File: config.mk
export PLATFORM = ihp-sg13g2
export DESIGN_NAME = vaddsub_pipe
export DESIGN_NICKNAME = d
export VERILOG_FILES = /design/src/rtl/vec_alu_pkg.sv /design/src/rtl/addsub_lane.sv /design/src/rtl/vaddsub_pipe.sv
export SDC_FILE = /design/constraint.sdc
export NUM_CORES = 1
export LEC_CHECK = 0
export BUFFER_PORTS_ARGS = -buffer_cell sg13g2_buf_4
export CAP_MARGIN = 5
export CORE_MARGIN = 20
export CORE_UTILIZATION = 50
export CTS_CLUSTER_DIAMETER = 150
export DETAILED_ROUTE_END_ITERATION = 8
export PLACE_DENSITY = 0.71
export SLEW_MARGIN = 40
export SYNTH_ARGS = -nofsm -noshare
export SYNTH_HDL_FRONTEND = slang
export SYNTH_SLANG_ARGS = --single-unit
File: constraint.sdc
create_clock -name module_clk_i -period 3.76 [get_ports module_clk_i]
set_input_delay 0.188 -clock module_clk_i [delete_from_list [all_inputs] [get_ports module_clk_i]]
set_output_delay 0.188 -clock module_clk_i [all_outputs]
set_load 0.03 [all_outputs]
File: src/rtl/vec_alu_pkg.sv
// ============================================================================
// Module      : vec_alu_pkg
// Description : Shared element-width types and helpers for the vector ALU.
// Revision    : 1.0 - initial release
// ============================================================================
`default_nettype none

package vec_alu_pkg;

    typedef enum logic [1:0] {
        SEW8  = 2'b00,
        SEW16 = 2'b01,
        SEW32 = 2'b10
    } sew_e;

    localparam int ELEM_W_MIN = 8;

    // Elements of the selected width that fit in max_el minimum-width slots.
    function automatic int unsigned elem_count(input int unsigned max_el, input sew_e sew);
        return max_el >> sew;
    endfunction

    // The reserved encoding behaves as 32-bit elements.
    function automatic sew_e sew_decode(input logic [1:0] raw);
        return (raw == 2'b11) ? SEW32 : sew_e'(raw);
    endfunction

endpackage

`default_nettype wire

File: src/rtl/addsub_lane.sv
// ============================================================================
// Module      : addsub_lane
// Description : Combinational segmented add/sub for one lane; optional
//               saturation enabled by VADDSUB_SAT_EN.
// Revision    : 1.0 - initial release
// ============================================================================
`default_nettype none

module addsub_lane
    import vec_alu_pkg::*;
#(
    parameter int DATA_WIDTH = 32
) (
    input  logic [DATA_WIDTH-1:0]   a,
    input  logic [DATA_WIDTH-1:0]   b,
    input  logic [DATA_WIDTH/8-1:0] ci,
    input  logic [DATA_WIDTH/8-1:0] mask,
    input  logic                    sub,
    input  sew_e                    sew,
`ifdef VADDSUB_SAT_EN
    input  logic                    sat,
    input  logic                    signed_mode,
    output logic                    vxsat,
`endif
    output logic [DATA_WIDTH-1:0]   sum,
    output logic [DATA_WIDTH/8-1:0] co
);

    localparam int NB = DATA_WIDTH / ELEM_W_MIN;
`ifdef VADDSUB_SAT_EN
    localparam int IW = 4;
`else
    localparam int IW = 1;
`endif

    logic [NB-1:0]         w_ci_b;
    logic [NB-1:0]         w_mask_b;
    logic [NB-1:0]         w_start_b;
    logic [NB-1:0]         w_cout_b;
    logic [DATA_WIDTH-1:0] w_raw;
    logic [IW-1:0]         w_binfo [NB];
    logic [IW-1:0]         w_einfo [NB];
    logic [NB-1:0]         w_evalid;
`ifdef VADDSUB_SAT_EN
    logic [NB-1:0]         w_last_b;
    logic [NB-1:0]         w_ovf_b;
    logic [NB-1:0]         w_hi_b;
    logic [NB-1:0]         w_ovf_e;
    logic [NB-1:0]         w_hi_e;
`endif

    // Per-byte view of element-level controls.
    for (genvar i = 0; i < NB; i++) begin : g_byte
        assign w_ci_b[i]    = (sew == SEW8) ? ci[i]   : (sew == SEW16) ? ci[i/2]   : ci[i/4];
        assign w_mask_b[i]  = (sew == SEW8) ? mask[i] : (sew == SEW16) ? mask[i/2] : mask[i/4];
        assign w_start_b[i] = (sew == SEW8) || ((sew == SEW16) && (i % 2 == 0)) || (i % 4 == 0);
`ifdef VADDSUB_SAT_EN
        assign w_last_b[i]  = (sew == SEW8) || ((sew == SEW16) && (i % 2 == 1))
                              || ((sew == SEW32) && (i % 4 == 3));
        assign w_ovf_b[i]   = (sew == SEW8) ? w_ovf_e[i] : (sew == SEW16) ? w_ovf_e[i/2] : w_ovf_e[i/4];
        assign w_hi_b[i]    = (sew == SEW8) ? w_hi_e[i]  : (sew == SEW16) ? w_hi_e[i/2]  : w_hi_e[i/4];

        logic [7:0] w_sat_byte;
        assign w_sat_byte = w_hi_b[i] ? ((signed_mode && w_last_b[i]) ? 8'h7F : 8'hFF)
                                      : ((signed_mode && w_last_b[i]) ? 8'h80 : 8'h00);
        assign sum[i*8 +: 8] = !w_mask_b[i]             ? a[i*8 +: 8] :
                               (sat && w_ovf_b[i])      ? w_sat_byte  : w_raw[i*8 +: 8];
`else
        assign sum[i*8 +: 8] = w_mask_b[i] ? w_raw[i*8 +: 8] : a[i*8 +: 8];
`endif
    end

    // Byte-serial ripple; the chain restarts at each element's first byte.
    always_comb begin
        logic       v_carry;
        logic       v_cin;
        logic [8:0] v_t;
        v_carry  = 1'b0;
        v_cin    = 1'b0;
        v_t      = '0;
        w_raw    = '0;
        w_cout_b = '0;
        for (int i = 0; i < NB; i++) begin
            v_cin = w_start_b[i] ? (w_ci_b[i] ^ sub) : v_carry;
            v_t   = {1'b0, a[i*8 +: 8]} + {1'b0, b[i*8 +: 8] ^ {8{sub}}} + {8'd0, v_cin};
            w_raw[i*8 +: 8] = v_t[7:0];
            w_cout_b[i]     = v_t[8];
            v_carry         = v_t[8];
            w_binfo[i]      = '0;
            w_binfo[i][0]   = v_t[8];
`ifdef VADDSUB_SAT_EN
            w_binfo[i][1]   = v_t[7];
            w_binfo[i][2]   = b[i*8+7] ^ sub;
            w_binfo[i][3]   = a[i*8+7];
`endif
        end
    end

    // Gather carry and sign info from each element's most significant byte.
    for (genvar e = 0; e < NB; e++) begin : g_elem
        if (e < NB / 4) begin : g_any_sew
            assign w_einfo[e]  = (sew == SEW8)  ? w_binfo[e] :
                                 (sew == SEW16) ? w_binfo[2*e+1] : w_binfo[4*e+3];
            assign w_evalid[e] = 1'b1;
        end else if (e < NB / 2) begin : g_sew8_16
            assign w_einfo[e]  = (sew == SEW8) ? w_binfo[e] : w_binfo[2*e+1];
            assign w_evalid[e] = (sew != SEW32);
        end else begin : g_sew8_only
            assign w_einfo[e]  = w_binfo[e];
            assign w_evalid[e] = (sew == SEW8);
        end

        assign co[e] = w_evalid[e] & mask[e] & (w_einfo[e][0] ^ sub);

`ifdef VADDSUB_SAT_EN
        assign w_ovf_e[e] = w_evalid[e] & (signed_mode
                            ? ((w_einfo[e][3] == w_einfo[e][2]) && (w_einfo[e][1] != w_einfo[e][3]))
                            : (w_einfo[e][0] ^ sub));
        assign w_hi_e[e]  = signed_mode ? ~w_einfo[e][3] : ~sub;
`endif
    end

`ifdef VADDSUB_SAT_EN
    assign vxsat = sat & (|(w_ovf_e & mask));
`endif

endmodule

`default_nettype wire

File: src/rtl/vaddsub_pipe.sv
// ============================================================================
// Module      : vaddsub_pipe
// Description : Two-stage multi-lane segmented add/sub with valid/ready;
//               optional saturation enabled by VADDSUB_SAT_EN.
// Revision    : 1.0 - initial release
// ============================================================================
`default_nettype none

module vaddsub_pipe
    import vec_alu_pkg::*;
#(
    parameter  int DATA_WIDTH = 32,
    parameter  int LANES      = 4,
    localparam int NEL        = LANES * DATA_WIDTH / 8
) (
    input  logic                        module_clk_i,
    input  logic                        module_rst_ni,
    input  logic                        in_valid_i,
    output logic                        in_ready_o,
    input  logic [LANES*DATA_WIDTH-1:0] a_i,
    input  logic [LANES*DATA_WIDTH-1:0] b_i,
    input  logic [NEL-1:0]              ci_i,
    input  logic [NEL-1:0]              mask_i,
    input  logic                        sub_i,
    input  logic [1:0]                  sew_i,
`ifdef VADDSUB_SAT_EN
    input  logic                        sat_i,
    input  logic                        signed_i,
    output logic                        vxsat_o,
`endif
    output logic                        out_valid_o,
    input  logic                        out_ready_i,
    output logic [LANES*DATA_WIDTH-1:0] sum_o,
    output logic [NEL-1:0]              co_o
);

    localparam int TW = LANES * DATA_WIDTH;
    localparam int NB = DATA_WIDTH / ELEM_W_MIN;

    logic          w_stall;
    logic          r_s1_valid;
    logic [TW-1:0] r_s1_a;
    logic [TW-1:0] r_s1_b;
    logic [NEL-1:0] r_s1_ci;
    logic [NEL-1:0] r_s1_mask;
    logic          r_s1_sub;
    sew_e          r_s1_sew;
    logic          r_out_valid;
    logic [TW-1:0] r_sum;
    logic [NEL-1:0] r_co;

    logic [TW-1:0]  w_sum;
    logic [NEL-1:0] w_co;
    logic [NEL-1:0] w_co_pos [LANES];
    int unsigned    w_lane_el;
`ifdef VADDSUB_SAT_EN
    logic             r_s1_sat;
    logic             r_s1_signed;
    logic             r_vxsat;
    logic [LANES-1:0] w_vxsat_l;
`endif

    assign w_stall    = r_out_valid & ~out_ready_i;
    assign in_ready_o = ~w_stall;

    // Bubbles load zeroed operands so the adders see no toggling.
    always_ff @(posedge module_clk_i or negedge module_rst_ni) begin
        if (!module_rst_ni) begin
            r_s1_valid  <= 1'b0;
            r_s1_a      <= '0;
            r_s1_b      <= '0;
            r_s1_ci     <= '0;
            r_s1_mask   <= '0;
            r_s1_sub    <= 1'b0;
            r_s1_sew    <= SEW8;
`ifdef VADDSUB_SAT_EN
            r_s1_sat    <= 1'b0;
            r_s1_signed <= 1'b0;
`endif
        end else if (!w_stall) begin
            r_s1_valid  <= in_valid_i;
            r_s1_a      <= in_valid_i ? a_i    : '0;
            r_s1_b      <= in_valid_i ? b_i    : '0;
            r_s1_ci     <= in_valid_i ? ci_i   : '0;
            r_s1_mask   <= in_valid_i ? mask_i : '0;
            r_s1_sub    <= in_valid_i & sub_i;
            r_s1_sew    <= in_valid_i ? sew_decode(sew_i) : SEW8;
`ifdef VADDSUB_SAT_EN
            r_s1_sat    <= in_valid_i & sat_i;
            r_s1_signed <= in_valid_i & signed_i;
`endif
        end
    end

    assign w_lane_el = elem_count(NB, r_s1_sew);

    // Element k of the op lives in lane k / w_lane_el.
    for (genvar l = 0; l < LANES; l++) begin : g_lane
        logic [NB-1:0] w_lane_ci;
        logic [NB-1:0] w_lane_mask;
        logic [NB-1:0] w_lane_co;

        assign w_lane_ci   = NB'(r_s1_ci   >> (l * w_lane_el));
        assign w_lane_mask = NB'(r_s1_mask >> (l * w_lane_el));

        addsub_lane #(
            .DATA_WIDTH (DATA_WIDTH)
        ) u_lane (
            .a           (r_s1_a[l*DATA_WIDTH +: DATA_WIDTH]),
            .b           (r_s1_b[l*DATA_WIDTH +: DATA_WIDTH]),
            .ci          (w_lane_ci),
            .mask        (w_lane_mask),
            .sub         (r_s1_sub),
            .sew         (r_s1_sew),
`ifdef VADDSUB_SAT_EN
            .sat         (r_s1_sat),
            .signed_mode (r_s1_signed),
            .vxsat       (w_vxsat_l[l]),
`endif
            .sum         (w_sum[l*DATA_WIDTH +: DATA_WIDTH]),
            .co          (w_lane_co)
        );

        assign w_co_pos[l] = NEL'(w_lane_co) << (l * w_lane_el);
    end

    always_comb begin
        w_co = '0;
        for (int l = 0; l < LANES; l++) begin
            w_co = w_co | w_co_pos[l];
        end
    end

    always_ff @(posedge module_clk_i or negedge module_rst_ni) begin
        if (!module_rst_ni) begin
            r_out_valid <= 1'b0;
            r_sum       <= '0;
            r_co        <= '0;
`ifdef VADDSUB_SAT_EN
            r_vxsat     <= 1'b0;
`endif
        end else if (!w_stall) begin
            r_out_valid <= r_s1_valid;
            r_sum       <= w_sum;
            r_co        <= w_co;
`ifdef VADDSUB_SAT_EN
            r_vxsat     <= |w_vxsat_l;
`endif
        end
    end

    assign out_valid_o = r_out_valid;
    assign sum_o       = r_sum;
    assign co_o        = r_co;
`ifdef VADDSUB_SAT_EN
    assign vxsat_o     = r_vxsat;
`endif

endmodule

`default_nettype wire
File: ihp-sg13g2_excerpts/config.mk
# From ihp-sg13g2/config.mk (excerpt)
# The design's config.mk overrides what is set with ?=.
export DONT_USE_CELLS += \
sg13g2_lgcp_1 \
sg13g2_sighold \
sg13g2_slgcp_1 \
sg13g2_dfrbp_2
export IO_PLACER_V ?= Metal2
export IO_PLACER_H ?= Metal3
export MIN_ROUTING_LAYER    ?= Metal2
export MAX_ROUTING_LAYER    ?= Metal5
File: ihp-sg13g2_excerpts/tech.lef
# From ihp-sg13g2/lef/sg13g2_tech.lef (excerpt)
LAYER Metal1
  TYPE ROUTING ;
  DIRECTION HORIZONTAL ;
  PITCH 0.42 ;
  WIDTH 0.16 ;
END Metal1
LAYER Metal2
  TYPE ROUTING ;
  DIRECTION VERTICAL ;
  PITCH 0.48 ;
  WIDTH 0.20 ;
END Metal2
LAYER Metal3
  TYPE ROUTING ;
  DIRECTION HORIZONTAL ;
  PITCH 0.42 ;
  WIDTH 0.20 ;
END Metal3
LAYER Metal4
  TYPE ROUTING ;
  DIRECTION VERTICAL ;
  PITCH 0.48 ;
  WIDTH 0.20 ;
END Metal4
LAYER Metal5
  TYPE ROUTING ;
  DIRECTION HORIZONTAL ;
  PITCH 0.42 ;
  WIDTH 0.20 ;
END Metal5
# From ihp-sg13g2/lef/sg13g2_stdcell.lef (excerpt)
SITE CoreSite
  CLASS CORE ;
  SIZE 0.48 BY 3.78 ;
END CoreSite
File: ihp-sg13g2_excerpts/setRC.tcl
# From ihp-sg13g2/setRC.tcl (excerpt)
# Resistance in kohm and capacitance in pF, per um of wire. Final timing uses extracted values instead.
set_layer_rc -layer Metal2 -resistance 2.53519E-03 -capacitance 1.69121E-04
set_layer_rc -layer Metal3 -resistance 1.54329E-03 -capacitance 1.82832E-04
set_layer_rc -layer Metal4 -resistance 6.31424E-04 -capacitance 1.66454E-04
set_layer_rc -layer Metal5 -resistance 6.84051E-04 -capacitance 8.57431E-05
set_wire_rc -signal -resistance 2.07259E-03 -capacitance 1.73072E-04
set_wire_rc -clock -resistance 2.48603E-03 -capacitance 1.44812E-04
File: ihp-sg13g2_excerpts/cells.lib
/* Excerpt of the cell library that the flow read, with its values unchanged. Cells: for some kinds
   of gate, the type with the most instances after synthesis (run 1). It also covers part of the
   worst setup path after layout (run 1). Delay tables are given for some arcs of that path. Of an
   arc's conditions, only those that set its delay on the path are kept. Other cells, attributes and
   tables are omitted. */
/* ihp-sg13g2/lib/sg13g2_stdcell_typ_1p20V_25C.lib */
library (sg13g2_stdcell_typ_1p20V_25C) {
  delay_model : table_lookup;
  capacitive_load_unit (1,pf);
  leakage_power_unit : "1pW";
  time_unit : "1ns";
  voltage_unit : "1V";
  nom_temperature : 25;
  nom_voltage : 1.2;
  operating_conditions (sg13g2_stdcell_typ_1p20V_25C) {
    process : 1;
    temperature : 25;
    voltage : 1.2;
  }
  lu_table_template (TIMING_DELAY_7x7ds1) {
    variable_1 : input_net_transition;
    variable_2 : total_output_net_capacitance;
  }
  cell (sg13g2_a221oi_1) {
    area : 14.5152;
    pin (Y) {
      direction : "output";
      function : "!((A1*A2)+(B1*B2)+C1)";
      timing () {
        related_pin : "C1";
        timing_sense : negative_unate;
        timing_type : combinational;
        when : "(!A1 * !A2 * B1 * !B2)";
        cell_rise (TIMING_DELAY_7x7ds1) {
          index_1 ("0.0186, 0.0966, 0.174, 0.3294, 0.6408, 1.263, 2.5074");
          index_2 ("0.001, 0.0234, 0.039, 0.0648, 0.108, 0.18, 0.3");
          values ( \
            "0.0608354, 0.227885, 0.341697, 0.529318, 0.843513, 1.36626, 2.23792", \
            "0.0892334, 0.26018, 0.37449, 0.563122, 0.87719, 1.40026, 2.27207", \
            "0.109292, 0.292247, 0.406441, 0.594483, 0.909389, 1.43285, 2.30499", \
            "0.137198, 0.353747, 0.473468, 0.66322, 0.977477, 1.50082, 2.3732", \
            "0.175883, 0.451569, 0.591102, 0.796462, 1.11776, 1.64131, 2.51338", \
            "0.228116, 0.588272, 0.763505, 1.01112, 1.37087, 1.91693, 2.78838", \
            "0.29925, 0.771963, 1.00366, 1.3207, 1.76815, 2.39893, 3.33436" \
          );
        }
      }
    }
    pin (A1) {
      direction : "input";
      capacitance : 0.00296655;
    }
    pin (A2) {
      direction : "input";
      capacitance : 0.00300247;
    }
    pin (B1) {
      direction : "input";
      capacitance : 0.00292453;
    }
    pin (B2) {
      direction : "input";
      capacitance : 0.00302059;
    }
    pin (C1) {
      direction : "input";
      capacitance : 0.0028559;
    }
  }
  cell (sg13g2_buf_1) {
    area : 7.2576;
    cell_leakage_power : 110.317;
    pin (X) {
      direction : "output";
      function : "A";
    }
    pin (A) {
      direction : "input";
      capacitance : 0.00226339;
    }
  }
  cell (sg13g2_dfrbpq_1) {
    area : 48.9888;
    cell_leakage_power : 510.516;
    pin (Q) {
      direction : "output";
      function : "IQ";
      timing () {
        related_pin : "CLK";
        timing_sense : non_unate;
        timing_type : rising_edge;
        cell_rise (TIMING_DELAY_7x7ds1) {
          index_1 ("0.0186, 0.0966, 0.174, 0.3294, 0.6408, 1.263, 2.5074");
          index_2 ("0.001, 0.0234, 0.039, 0.0648, 0.108, 0.18, 0.3");
          values ( \
            "0.156312, 0.221556, 0.264872, 0.336742, 0.456284, 0.655461, 0.98727", \
            "0.193883, 0.259702, 0.303134, 0.374646, 0.494267, 0.693571, 1.02603", \
            "0.219552, 0.28525, 0.328671, 0.400172, 0.519756, 0.718981, 1.05283", \
            "0.258003, 0.323679, 0.367198, 0.438686, 0.558207, 0.75734, 1.0894", \
            "0.313349, 0.378983, 0.422406, 0.494019, 0.613563, 0.812697, 1.14462", \
            "0.389671, 0.455303, 0.498808, 0.570266, 0.689911, 0.889149, 1.22102", \
            "0.492522, 0.55849, 0.601935, 0.673454, 0.793027, 0.992345, 1.32417" \
          );
        }
      }
    }
    pin (CLK) {
      direction : "input";
      capacitance : 0.00276968;
    }
    pin (D) {
      direction : "input";
      capacitance : 0.00141962;
    }
    pin (RESET_B) {
      direction : "input";
      capacitance : 0.00508666;
    }
    ff (IQ,IQN) {
      clear : "RESET_B'";
      clocked_on : "CLK";
      next_state : "D";
    }
  }
  cell (sg13g2_nand2_1) {
    area : 7.2576;
    cell_leakage_power : 81.2456;
    pin (Y) {
      direction : "output";
      function : "!(A*B)";
    }
    pin (A) {
      direction : "input";
      capacitance : 0.00288593;
    }
    pin (B) {
      direction : "input";
      capacitance : 0.00297812;
    }
  }
  cell (sg13g2_nand2b_1) {
    area : 9.072;
    pin (Y) {
      direction : "output";
      function : "!(!A_N*B)";
      timing () {
        related_pin : "A_N";
        timing_sense : positive_unate;
        timing_type : combinational;
        cell_fall (TIMING_DELAY_7x7ds1) {
          index_1 ("0.0186, 0.0966, 0.174, 0.3294, 0.6408, 1.263, 2.5074");
          index_2 ("0.001, 0.0234, 0.039, 0.0648, 0.108, 0.18, 0.3");
          values ( \
            "0.0626503, 0.158686, 0.222765, 0.32854, 0.505194, 0.799829, 1.29049", \
            "0.0948581, 0.191487, 0.25572, 0.361616, 0.538731, 0.83314, 1.32399", \
            "0.11484, 0.211766, 0.276001, 0.381948, 0.558875, 0.853438, 1.34449", \
            "0.142651, 0.240671, 0.305152, 0.411212, 0.588038, 0.882696, 1.37386", \
            "0.179495, 0.280579, 0.34457, 0.450354, 0.627321, 0.922105, 1.41301", \
            "0.224471, 0.333789, 0.397423, 0.502937, 0.67897, 0.973889, 1.46451", \
            "0.27708, 0.403655, 0.467955, 0.573956, 0.750569, 1.04411, 1.53455" \
          );
        }
      }
    }
    pin (A_N) {
      direction : "input";
      capacitance : 0.00224218;
    }
    pin (B) {
      direction : "input";
      capacitance : 0.00302537;
    }
  }
  cell (sg13g2_o21ai_1) {
    area : 9.072;
    cell_leakage_power : 126.64;
    pin (Y) {
      direction : "output";
      function : "!((A1+A2)*B1)";
    }
    pin (A1) {
      direction : "input";
      capacitance : 0.00337155;
    }
    pin (A2) {
      direction : "input";
      capacitance : 0.0033406;
    }
    pin (B1) {
      direction : "input";
      capacitance : 0.00320963;
    }
  }
}
== After elaboration in Yosys (flattened, before gate mapping) ==
Index checks and enable logic that the tools add are counted.
Word-level totals
  bits in registers: 437
  bits of input ports: 295
  output and inout bits: 146
  word-level logic and storage cells: 219
Operators by class
  $add $sub $neg: 32
  multiply operators: 1
  equal/unequal tests: 3
  shifts and indexed selects: 10
  muxes and demuxes: 78
  bitwise operators: 83
  reduce and logical (&&, ||, !) cells: 2
Operator list (number)
  128-bit 2-to-1 mux: 2
  16-bit by 32-bit right shift with 4-bit output: 6
  8-bit by 8-bit adder with 9-bit output: 16
  9-bit by 1-bit adder with 9-bit output: 16
  8-bit 2-to-1 mux: 16
  8-bit bitwise XOR: 16
  4-bit by 32-bit << shifter with 16-bit output: 3
  1-bit 2-to-1 mux: 56
  2-bit by 32-bit multiplier with 32-bit output, first input constant: 1
  16-bit 2-to-1 mux: 2
  16-bit bitwise OR: 2
  3-bit by 2-bit right shift with 32-bit output, first input constant: 1
  1-bit bitwise XOR: 32
  1-bit AND: 30
  4-bit by 16-bit bitwise OR with 16-bit output: 1
  2-bit 2-to-1 mux: 2
  2-bit by 1-bit == test with 1-bit output, second input constant: 1
  2-bit == test, second input constant: 1
  2-bit logical NOT: 1
  2-bit != test, second input constant: 1
  1-bit inverter: 2
  1-bit logical OR: 1

== Longest topological paths before layout ==
Gate-level depths: netlist (run 1).
  word-level depth: 18
  depth in mapped cells: 28
  gate-level depth less buffers: 18

== Modules after synthesis ==
From an unflattened synthesis (run 1), not the netlist that was laid out.
Unflattened totals
  cell total of the unflattened synthesis: 4373
  area total of the unflattened synthesis: 61058.4 um^2
Modules (own cells, without submodules)
  vaddsub_pipe: times used 1, cells each 1665, area an instance 34687.3 um^2, seq. area each 21408.1 um^2
  addsub_lane: times used 4, cells each 677, area an instance 6592.8 um^2, seq. area each 0.0 um^2

== Least setup slack after synthesis (run 1) ==
No wires, ideal clock.
  path kind: register to register
  start: register r_s1_sew[0]
  end: register r_co[3], in the netlist co_o[3]
  setup time: 127 ps
  arrival time: 3127 ps
  required time: 3633 ps
  setup slack: 507 ps
  stages on the path, launching flop included: 26
  buffers on the path: 8
  period minus slack after synthesis: 3253 ps
  cells stage by stage: dfrbpq_1 -> buf_16 -> mux4_1 -> buf_8 -> o21ai_1 -> a221oi_1 -> a221oi_1 -> buf_4 -> o21ai_1 -> buf_4 -> a221oi_1 -> buf_4 -> a221oi_1 -> buf_4 -> a221oi_1 -> a221oi_1 -> buf_4 -> o21ai_1 -> nor2_2 -> buf_8 -> a221oi_1 -> nand3_1 -> xnor2_1 -> nand4_1 -> and3_1 -> a22oi_1
On the way
  cells in the longest elaborated chain, start to end: 18
  elaborated cells between the ends (all ways): 114
  those cells by class: add/sub (15); mul (1); eq/ne (2); shift (10); mux (35); bitwise (49); reduce/logical (2)
RTL lines
  start, declared: RTL line vaddsub_pipe.sv:47  | sew_e r_s1_sew;
  start signal, assigned: RTL line vaddsub_pipe.sv:87  | r_s1_sew <= in_valid_i ? sew_decode(sew_i) : SEW8;
  branches (longest 17 deep; another with 2-bit by 32-bit multiplier with 32-bit output)
  16-bit bitwise OR *: RTL line vaddsub_pipe.sv:130  | w_co = w_co | w_co_pos[l];
  end signal, assigned: RTL line vaddsub_pipe.sv:145  | r_co <= w_co;
  end, declared: RTL line vaddsub_pipe.sv:50  | logic [NEL-1:0] r_co;
Every way passes the cells marked *.
A chain may end at the register's enable or synchronous reset.

== Worst setup path in the final report (run 1) ==
  start: register r_s1_sew[1]
  end: register r_co[1], in the netlist co_o[1]
The elaborated chain is that of the path after synthesis.

== The excerpt's cells in the synthesized netlist (run 1) ==
Cells by type
  o21ai_1: number 630, total area 5715.4 um^2
  dfrbpq_1: number 437, total area 21408.1 um^2
  nand2_1: number 433, total area 3142.5 um^2
  buf_1: number 381, total area 2765.1 um^2
  a221oi_1: number 62, total area 899.9 um^2
  nand2b_1: number 60, total area 544.3 um^2
  types not in the excerpt (29): number 2112, total area 20966.2 um^2
  all cells: number 4115, total area 55441.6 um^2

== Slew, load and delay along the final worst setup path (run 1) ==
With extracted wires. A load is pins plus wire; the timer also models wire resistance, so a delay can differ from the table's value at that load.
Start of the path
  path kind: register to register
  clock arrival at the launching flip-flop: 0.2928 ns
Arcs
  dfrbpq_1: arc CLK->Q, transitions rise->rise, wire delay to the input 0.0000 ns, slew at the input 0.0262 ns, load capacitance 0.0197 pF, arc delay 0.2145 ns
  buf_1: arc A->X, transitions rise->rise, wire delay to the input 0.0002 ns, slew at the input 0.0876 ns, load capacitance 0.0342 pF, arc delay 0.1754 ns
  mux4_1: arc S1->X, transitions rise->fall, wire delay to the input 0.0005 ns, slew at the input 0.1452 ns, load capacitance 0.0099 pF, arc delay 0.1866 ns
  buf_8: arc A->X, transitions fall->fall, wire delay to the input 0.0001 ns, slew at the input 0.0581 ns, load capacitance 0.0533 pF, arc delay 0.0989 ns
  nor2_2: arc B->Y, transitions fall->rise, wire delay to the input 0.0039 ns, slew at the input 0.0362 ns, load capacitance 0.0127 pF, arc delay 0.0729 ns
  a21oi_1: arc B1->Y, transitions rise->fall, wire delay to the input 0.0000 ns, slew at the input 0.0712 ns, load capacitance 0.0037 pF, arc delay 0.0451 ns
  nand2b_1: arc A_N->Y, transitions fall->fall, wire delay to the input 0.0000 ns, slew at the input 0.0449 ns, load capacitance 0.0095 pF, arc delay 0.1098 ns
  a221oi_1: arc A2->Y, transitions fall->rise, wire delay to the input 0.0001 ns, slew at the input 0.0746 ns, load capacitance 0.0145 pF, arc delay 0.2614 ns
  buf_1: arc A->X, transitions rise->rise, wire delay to the input 0.0002 ns, slew at the input 0.2427 ns, load capacitance 0.0071 pF, arc delay 0.1353 ns
  o21ai_1: arc A2->Y, transitions rise->fall, wire delay to the input 0.0000 ns, slew at the input 0.0451 ns, load capacitance 0.0038 pF, arc delay 0.0597 ns
  buf_2: arc A->X, transitions fall->fall, wire delay to the input 0.0000 ns, slew at the input 0.0492 ns, load capacitance 0.0235 pF, arc delay 0.1053 ns
  a221oi_1: arc B1->Y, transitions fall->rise, wire delay to the input 0.0007 ns, slew at the input 0.0483 ns, load capacitance 0.0078 pF, arc delay 0.1668 ns
  [3 not listed]
  a221oi_1: arc B1->Y, transitions rise->fall, wire delay to the input 0.0005 ns, slew at the input 0.0510 ns, load capacitance 0.0038 pF, arc delay 0.0710 ns
  buf_2: arc A->X, transitions fall->fall, wire delay to the input 0.0000 ns, slew at the input 0.0892 ns, load capacitance 0.0212 pF, arc delay 0.1214 ns
  o21ai_1: arc A1->Y, transitions fall->rise, wire delay to the input 0.0003 ns, slew at the input 0.0457 ns, load capacitance 0.0182 pF, arc delay 0.1982 ns
  nor3_1: arc B->Y, transitions rise->fall, wire delay to the input 0.0003 ns, slew at the input 0.2095 ns, load capacitance 0.0040 pF, arc delay 0.0888 ns
  a221oi_1: arc C1->Y, transitions fall->rise, wire delay to the input 0.0000 ns, slew at the input 0.0586 ns, load capacitance 0.0117 pF, arc delay 0.1562 ns
  nand3_1: arc A->Y, transitions rise->fall, wire delay to the input 0.0001 ns, slew at the input 0.2070 ns, load capacitance 0.0052 pF, arc delay 0.1233 ns
  buf_2: arc A->X, transitions fall->fall, wire delay to the input 0.0001 ns, slew at the input 0.0949 ns, load capacitance 0.0169 pF, arc delay 0.1182 ns
  buf_1: arc A->X, transitions fall->fall, wire delay to the input 0.0004 ns, slew at the input 0.0396 ns, load capacitance 0.0092 pF, arc delay 0.0820 ns
  nor2_1: arc B->Y, transitions fall->rise, wire delay to the input 0.0001 ns, slew at the input 0.0378 ns, load capacitance 0.0053 pF, arc delay 0.0670 ns
  a22oi_1: arc B2->Y, transitions rise->fall, wire delay to the input 0.0000 ns, slew at the input 0.0761 ns, load capacitance 0.0058 pF, arc delay 0.0762 ns
  a221oi_1: arc B1->Y, transitions fall->rise, wire delay to the input 0.0000 ns, slew at the input 0.0746 ns, load capacitance 0.0055 pF, arc delay 0.1557 ns
  a22oi_1: arc B2->Y, transitions rise->fall, wire delay to the input 0.0001 ns, slew at the input 0.1372 ns, load capacitance 0.0032 pF, arc delay 0.0792 ns
End of the path
  arrival time: 3.7433 ns
  required time: 3.9272 ns
  setup slack: 0.1838 ns

==> run summary, run 1 <==
The initial antenna violation count was 0. The max-fanout violation count was 0. Measured along the x axis, the die boundary spans 373 um. The largest net degree at the start of global routing is 9, and the number of remaining DRC errors is 0. The tools report the number of clock sinks seen by CTS as 437. Data on the critical path is required at its endpoint by 3.93 ns. The standard cell area after detailed placement was 61340 um^2.

The tools report the sequential cell area fraction in the yosys report as 0.3861. The final max-slew violation count is 0. The repair_antennas step left the layout with diodes totalling 0. The layout cell share with drive strength beyond 1 came out at 0.1203.

The logs give 4670 for the post-route non-filler standard cell count and 29610 for the total number of vias. Clock skew on the completed layout was measured at 0.009853 ns. Dividing the detail-routed wire length by the instance count gives 29.59 um.

Final weighted congestion of routability-driven global placement: 0.5614. In the detailed route, the total length drawn on Metal4 is 4856 um. The post-synthesis instance total came out at 4115. The total die area was 139100 um^2.

The classification of the worst setup path is flip-flop to flip-flop. STA classifies the critical path startpoint as a flip-flop. TritonCTS built the clock tree.

The worst relative slew slack came out at 0.7467. The run gives 35 as the number of distinct library cells after synthesis. In this run the remaining antenna-violating nets after routing total 0. Class of the tightest hold or removal check: input port to flip-flop. The tools report the number of max-capacitance violations reported as 0.

The H-tree was split into 3 levels. For the CTS buffer count, the log shows 64. The detailed placer's ending HPWL came out at 112800 um. The mean cell area of the mapped netlist is 13.47 um^2, and the number of global-route vias before repair is 29110. First-pass iteration count of the detailed router: 5. The total of flip-flops plus latches after synthesis is 437, and the height of the die is 373 um. The tools report the final count of negative-setup-slack endpoints as 0. The tools report the total congestion overflow as 0.

STA classifies the critical path endpoint as a flip-flop. In the routed layout, each cell is associated on average with a via count of 6.341. The leakage power was 3.151 uW.

After routing the design area is 65450 um^2. Clock-pin slew was measured on the worst setup and hold paths at 0.03 ns. The net count of the finished layout is 4965. The floorplan has 87 rows. The number of fill cells was 5974. Static timing analysis puts the maximum clock frequency at 279.6 MHz. The data arrival time of the worst path came out at 3.74 ns.

After floorplanning, the core was sized to cover 109400 um^2. Final worst-path cycle share: 0.9511. The initial core utilization is 0.5068.

The later pin in the worst-skew pair is clocked with a latency of 0.30 ns. VDD sags by at most 0.009655 V. The run gives 441 as the count of pins on the block boundary.

In the final routing, the length of wire on Metal2 measures 70220 um. The number of endpoints with negative hold slack in the final report was 0. For this floorplan the total number of well-tap instances is 0. Setup slack closes at 0.1839 ns. The total power was 15680 uW. The run gives 138200 um as the routed wire length. Yosys synthesis warning count: 1. The tools report the summed instance area of the synthesized netlist as 55440 um^2. Including well taps, the total number of placed cells is 4525. For the pin with the worst max-slew slack, the measured transition is 0.6350 ns.

The starting DRC count in detailed routing was 1715. The CTS root buffer is sg13g2_buf_16. Maximum buffer depth of the clock tree: 3. Global router's overall resource usage: 0.1252. The count of buffers inserted at the top-level ports came out at 440. After detailed routing, the Metal3 layer carries 63120 um of wire. The highest fanout seen on the critical path came out at 6. The run finished with clean final reports. The number of nets in the synthesized netlist is 4410. The power per cell area is 239.5 nW/um^2, and the shortest period the worst path allows is 3.576 ns. The first global-routing pass estimated 205000 um of wire.

The logs give 0 ns for the total negative slack for setup checks and -0.02503 ns for the minimum setup slack after placement. From synthesis to final layout, the design area changed by 18.05%.
-- placed cells by master (no fill, tap or decap), types with 4 or more instances in the layout --
master	instances
sg13g2_or2_1	30
sg13g2_or4_1	13
sg13g2_o21ai_1	630
sg13g2_xnor2_1	279
sg13g2_xor2_1	103
sg13g2_a221oi_1	62
sg13g2_nor2b_1	37
sg13g2_mux4_1	6
sg13g2_mux2_1	24
sg13g2_buf_16	66
sg13g2_buf_8	9
sg13g2_buf_1	408
sg13g2_nand2_1	432
sg13g2_nand3b_1	12
sg13g2_nand2b_1	60
sg13g2_buf_2	29
sg13g2_a22oi_1	74
sg13g2_or3_1	13
sg13g2_dlygate4sd3_1	52
sg13g2_buf_4	445
sg13g2_nand4_1	20
sg13g2_nor3_2	4
sg13g2_nor4_1	17
sg13g2_inv_1	331
sg13g2_nor3_1	59
sg13g2_nor2_1	258
sg13g2_and4_1	7
sg13g2_nand3_1	370
sg13g2_dfrbpq_1	435
sg13g2_and2_1	37
sg13g2_a21o_1	49
sg13g2_a21oi_1	272
sg13g2_and3_1	18
-- flip-flops by register name (all words and copies together) (netlist names) --
name,flops
co_o,16
out_valid_o,1
r_s1_a,128
r_s1_b,128
r_s1_ci,16
r_s1_mask,16
r_s1_sew,2
r_s1_sub,1
r_s1_valid,1
sum_o,128
-- final timing paths --
path / from / end / slack (ns) / cells after the start
setup / recovery: r_s1_sew[1] / co_o[1] / 0.18 / 26
hold / removal: a_i[76] / r_s1_a[76] / 0.06 / 3
setup reg to reg: r_s1_sew[1] / co_o[1] / 0.18 / 26
hold reg to reg: r_s1_valid / out_valid_o / 0.28 / 1
max in group asynchronous: module_rst_ni / r_s1_a[36] / 2.47 / 6
min in group asynchronous: module_rst_ni / r_s1_a[79] / 0.30 / 2
-- cell usage after synthesis --
master	number	area, um^2
sg13g2_nand2_2	2	21.77
sg13g2_nor2_2	2	21.77
sg13g2_nand2_1	433	3143
sg13g2_nand3b_1	12	152.4
sg13g2_nor2b_2	1	12.70
sg13g2_and2_1	37	335.7
sg13g2_buf_1	381	2765
sg13g2_nor2_1	258	1872
sg13g2_nand2b_1	60	544.3
sg13g2_and4_1	7	101.6
sg13g2_or4_1	13	188.7
sg13g2_dfrbpq_1	437	21410
sg13g2_buf_4	23	333.8
sg13g2_a21oi_1	272	2468
sg13g2_and3_1	18	228.6
sg13g2_a22oi_1	74	802.8
sg13g2_nor4_1	18	196.0
sg13g2_nand3_1	370	3357
sg13g2_nor2b_1	37	335.7
sg13g2_mux2_1	24	435.5
sg13g2_xor2_1	103	1495
sg13g2_o21ai_1	630	5715
sg13g2_mux4_1	6	228.6
sg13g2_buf_16	2	90.72
sg13g2_a221oi_1	62	899.9
sg13g2_xnor2_1	279	4050
sg13g2_nand4_1	20	217.7
sg13g2_nor3_2	1	16.33
sg13g2_a21o_1	49	622.3
sg13g2_or3_1	13	165.1
sg13g2_or2_1	30	272.2
sg13g2_nor3_1	62	562.5
sg13g2_inv_1	331	1802
sg13g2_buf_2	38	344.7
sg13g2_buf_8	10	235.9
-- critical path, stage by stage, from the launching register on --
cell,delay (ns)
sg13g2_dfrbpq_1,0.21
sg13g2_buf_1,0.18
sg13g2_mux4_1,0.19
sg13g2_buf_8,0.10
sg13g2_nor2_2,0.07
sg13g2_a21oi_1,0.05
sg13g2_nand2b_1,0.11
sg13g2_a221oi_1,0.26
sg13g2_buf_1,0.14
sg13g2_o21ai_1,0.06
sg13g2_buf_2,0.11
sg13g2_a221oi_1,0.17
sg13g2_a221oi_1,0.19
sg13g2_a221oi_1,0.16
sg13g2_buf_2,0.13
sg13g2_a221oi_1,0.07
sg13g2_buf_2,0.12
sg13g2_o21ai_1,0.20
sg13g2_nor3_1,0.09
sg13g2_a221oi_1,0.16
sg13g2_nand3_1,0.12
sg13g2_buf_2,0.12
sg13g2_buf_1,0.08
sg13g2_nor2_1,0.07
sg13g2_a22oi_1,0.08
sg13g2_a221oi_1,0.16
sg13g2_a22oi_1,0.08
-- stage by stage --
stage	hold slack, ns	util
after CTS	0.0001817	0.5954
final	0.05720	0.5983
after global placement	0.2667	0.5608
after detailed placement	0.2724	0.5608
after floorplan	0.2630	-
after global routing	0.0002081	0.5983
-- layer usage --
layer	vias up	track usage	share of wire
Metal2	13740	0.3002	0.51
Metal5	-	0	0.000036
Metal4	2	0.002429	0.035
Metal1	15170	-	-
Metal3	707	0.2069	0.46
-- repair_timing --
item,4_1_cts,5_1_grt
pin swaps,1,15
endpoints found under the hold margin,49,3
resized for setup,0,9
hold buffers,49,3
setup buffers,2,25
endpoints found under the setup margin,2,18
-- where the power goes --
group / total [uW] / switching (uW) / internal (uW)
Combinational: 4100 / 2400 / 1700
Clock: 3970 / 1430 / 2530
Sequential: 7620 / 402 / 7210
-- final cells by class --
cell class	instances	area, um^2	share of cell area
flip-flops and latches	437	21410	0.3271
inverters	331	1802	0.02753
multi-input cells	2893	28500	0.4354
repair buffers	943	10770	0.1645
clock buffers	66	2972	0.04541
-- cells by family (layout without fill, tap and decap cells) --
family | count (synthesis) | in the layout | share of synthesized area
and+or+nand+nor | 1394 | 1394 | 0.2118
AOI/OAI and AO/OA | 1087 | 1087 | 0.1895
buffers and inverters | 785 | 1340 | 0.1005
DFF | 437 | 437 | 0.3861
xor gates and xnor gates | 382 | 382 | 0.1000
muxes | 30 | 30 | 0.01198
Power figures use the tool's default switching activity.
==> inputs of run 2 (changes only) <==
==> constraint.sdc (replaced) <==
create_clock -name module_clk_i -period 3.76 [get_ports module_clk_i]
set_input_delay 1.128 -clock module_clk_i [delete_from_list [all_inputs] [get_ports module_clk_i]]
set_output_delay 1.128 -clock module_clk_i [all_outputs]
set_load 0.03 [all_outputs]
==> run 2 against run 1 <==
Sequential power about the same. Clock power barely moved. Combinational power fell by 1%. Critical path depth shrank 4. Highest routed layer unchanged. Die area stayed put. Via count fell by 1.3%. Worst hold slack improved by 0.22 ns. Worst setup slack better by 0.072 ns. Critical path type unchanged. Sequential share of layout area increased by 0.47 points. Largest power group unchanged. Final cell count down 1.2%.
==> run summary, run 2 (synthesis gave the netlist of run 1 again) <==
The wire length of the first global-routing pass was 203700 um (was 205000 um). For the number of remaining DRC errors, the log shows 0 (unchanged). The sum of buffers and inverters on the critical path is 4 (was 8), and the depth of the critical timing path with buffers and inverters included is 22 (was 26). The layout cell share with drive strength beyond 1 was 0.1205 (was 0.1203).

The last element of the critical path was co_o[7] (was co_o[1]). The post-route antenna net violation count was 0 (unchanged); the horizontal die dimension was 373 um (unchanged). The worst relative slew slack is 0.7683 (was 0.7467), and the clock input transition at the sequential cells of the worst setup and hold paths is 0.03 ns (about the same). Kind of end point of the critical path: a flip-flop (unchanged). TritonCTS built the clock tree. Number of clock sinks seen by CTS: 437 (unchanged). The tools report the destination of the worst register-to-register timing path as co_o[7] (was co_o[1]). The critical path launch point type was a flip-flop (unchanged). The count of inserted antenna diode cells came out at 0 (unchanged).

The tools report the total number of vias as 29210 (was 29610). The tools report the launching point of the worst reg2reg path as r_s1_sew[1] (unchanged). The run gives 9 (unchanged) as the largest net degree at the start of global routing. The tools report the number of well taps as 0 (unchanged). Maximum buffer depth of the clock tree: 3 (unchanged). For the initial antenna violation count, the log shows 0 (unchanged). The final worst-path cycle share works out to 0.9318 (was 0.9511). The mean number of vias per cell came out at 6.330 (was 6.341).

For the number of endpoints with negative hold slack in the final report, the log shows 0 (unchanged). For the clock latency reported for the late side of the worst-skew pair, the log shows 0.30 ns (about the same). The number of max-capacitance violations reported is 0 (unchanged). The total number of placement rows is 87 (unchanged), and the total die area is 139100 um^2 (unchanged).

The class of the tightest hold or removal check is flip-flop to flip-flop (was input port to flip-flop). The final count of negative-setup-slack endpoints came out at 0 (unchanged). Most frequent standard cell in the layout excluding fill and tap cells: sg13g2_o21ai_1 (unchanged). The count of buffers inserted at the top-level ports was 440 (unchanged). The run gives 0.26 ns (was 0.18 ns) as the worst-case register-to-register setup slack. The tools report the CTS root buffer as sg13g2_buf_16 (unchanged). For the leakage power, the log shows 3.189 uW (was 3.151 uW).

The flow ran to the end, and the final reports show no timing, DRC or antenna violations. The synthesis-to-finish area growth was 16.36% (was 18.05%); the max-fanout violation count was 0 (unchanged). The maximum single-stage delay on the critical path came out at 0.27 ns (was 0.26 ns). The logic depth of the worst register-to-register path was 22 (was 26).

Average detailed-routed wire length per instance: 29.73 um (was 29.59 um). Launch point of the worst path: r_s1_sew[1] (unchanged). For the total negative slack for setup checks, the log shows 0 ns (unchanged). Routed wire length: 137200 um (was 138200 um).

The tools report the global router's overall resource usage as 0.1246 (was 0.1252). The logs give 0 (unchanged) for the total congestion overflow and 28580 (was 29110) for the number of global-route vias before repair. Shortest period the worst path allows: 3.504 ns (was 3.576 ns).

Highest-count cells in the layout ignoring fill and taps: 630 x sg13g2_o21ai_1, 448 x sg13g2_buf_4, 436 x sg13g2_dfrbpq_1, 432 x sg13g2_nand2_1, 409 x sg13g2_buf_1 (was 630 x sg13g2_o21ai_1, 445 x sg13g2_buf_4, 435 x sg13g2_dfrbpq_1, 432 x sg13g2_nand2_1, 408 x sg13g2_buf_1). The actual transition at the worst max-transition pin was 0.5810 ns (was 0.6350 ns). For the placeable core region, the log shows 109400 um^2 (unchanged).

The run gives 3.67 ns (was 3.74 ns) as the data arrival time of the worst path. The kind of cell adding the most delay to the critical path is compound AO/OA/AOI/OAI gates (unchanged). The run gives 0.5068 (unchanged) as the initial core utilization. The CTS buffer count was 64 (unchanged); the maximum VDD drop was 0.008598 V (was 0.009655 V). The power per cell area works out to 241.9 nW/um^2 (was 239.5 nW/um^2). The logs give 0 (unchanged) for the final max-slew violation count and 5 (unchanged) for the first-pass iteration count of the detailed router. The signal on the critical path passes through mux4_1, buf_8, buf_1, o21ai_1, a21o_1, or3_1, a22oi_1, nand4_1, buf_4, nand4_1, nand4_1, a21oi_1, or4_1, o21ai_1, o21ai_1, a221oi_1, buf_2, a221oi_1, a21o_1, mux2_1, or3_1, a22oi_1.

The tools report the peak clock frequency supported by timing as 285.4 MHz (was 279.6 MHz). The starting DRC count in detailed routing came out at 1770 (was 1715). For the count of pins on the block boundary, the log shows 441 (unchanged). The worst-path cell with the longest stage delay is sg13g2_mux4_1 (was sg13g2_a221oi_1). The run gives 3.93 ns (about the same) as the required time at the worst-slack endpoint. Classification of the worst setup path: flip-flop to flip-flop (unchanged). The height of the die is 373 um (unchanged), and the detailed placer's ending HPWL is 113100 um (was 112800 um).

The final weighted congestion of routability-driven global placement is 0.5597 (was 0.5614), and the final-stage net count is 4910 (was 4965). Post-cts hold buffer count: 0 (was 49). The highest fanout seen on the critical path is 6 (unchanged).

For the total power, the log shows 15610 uW (was 15680 uW). The logs give 0.008475 ns (was 0.009853 ns) for the worst setup skew after layout and 3 (unchanged) for the H-tree depth.
-- run 2: worst min-delay path by stage --
stage	start	end	slack [ns]	cells past startpoint
after floorplan	r_s1_valid	out_valid_o	0.26	1
after detailed placement	sum_o[45]	sum_o[45]	0.28	2
after global placement	sum_o[62]	sum_o[62]	0.27	2
after global routing	sum_o[96]	sum_o[96]	0.30	2
after CTS	sum_o[35]	sum_o[35]	0.29	2
final	sum_o[103]	sum_o[103]	0.28	2
-- run 2: power breakdown --
part	switching (uW)	total [uW]	internal, uW
clock	1430	3960	2530
sequential	399	7610	7210
combinational	2380	4040	1660
total	4200	15600	11400
-- run 2: per-layer routing --
layer / GRT usage / wire length (um) / vias up / share of wire
Metal5: 0 / 100 / - / 0.00073
Metal4: 0.001427 / 5206 / 10 / 0.038
Metal3: 0.2062 / 62830 / 790 / 0.46
Metal2: 0.2995 / 69070 / 13330 / 0.50
Metal1: - / - / 15080 / -
-- run 2: area by class of cell --
cell class                      count  area, um^2
Fill cell                        6052       44880
Timing Repair Buffer              888        9839
Inverter                          331        1802
Sequential cell                   437       21410
Clock buffer                       66        2972
Multi-Input combinational cell   2893       28490
-- run 2: timing repair --
action,4_1_cts,5_1_grt
resized for setup,0,10
pin swaps,1,17
endpoints found under the setup margin,8,18
setup buffers,2,23
-- run 2: worst reg2reg max path: cells and delay by family, from the launching register on --
kind / cells / stage delay (ns)
flip-flops: 1 / 0.23
AO/OA/AOI/OAI: 10 / 1.28
AND/OR/NAND/NOR: 6 / 0.96
multiplexers: 2 / 0.41
buffers and inverters: 4 / 0.49
-- run 2: metrics by stage --
step / area [um^2] / hold WS, ns / util / std cells / worst slack [ns]
6_report: 64510 / 0.2806 / 0.5898 / 4615 / 0.2563
5_1_grt: 64510 / 0.2996 / 0.5898 / 4615 / -0.03618
2_1_floorplan: 55440 / 0.2630 / - / 4115 / 0.5068
4_1_cts: 64270 / 0.2854 / 0.5875 / 4592 / 0.01540
3_5_place_dp: 61260 / 0.2780 / 0.5600 / 4524 / -0.08766
3_3_place_gp: 61260 / 0.2738 / 0.5600 / 4524 / 0.07604
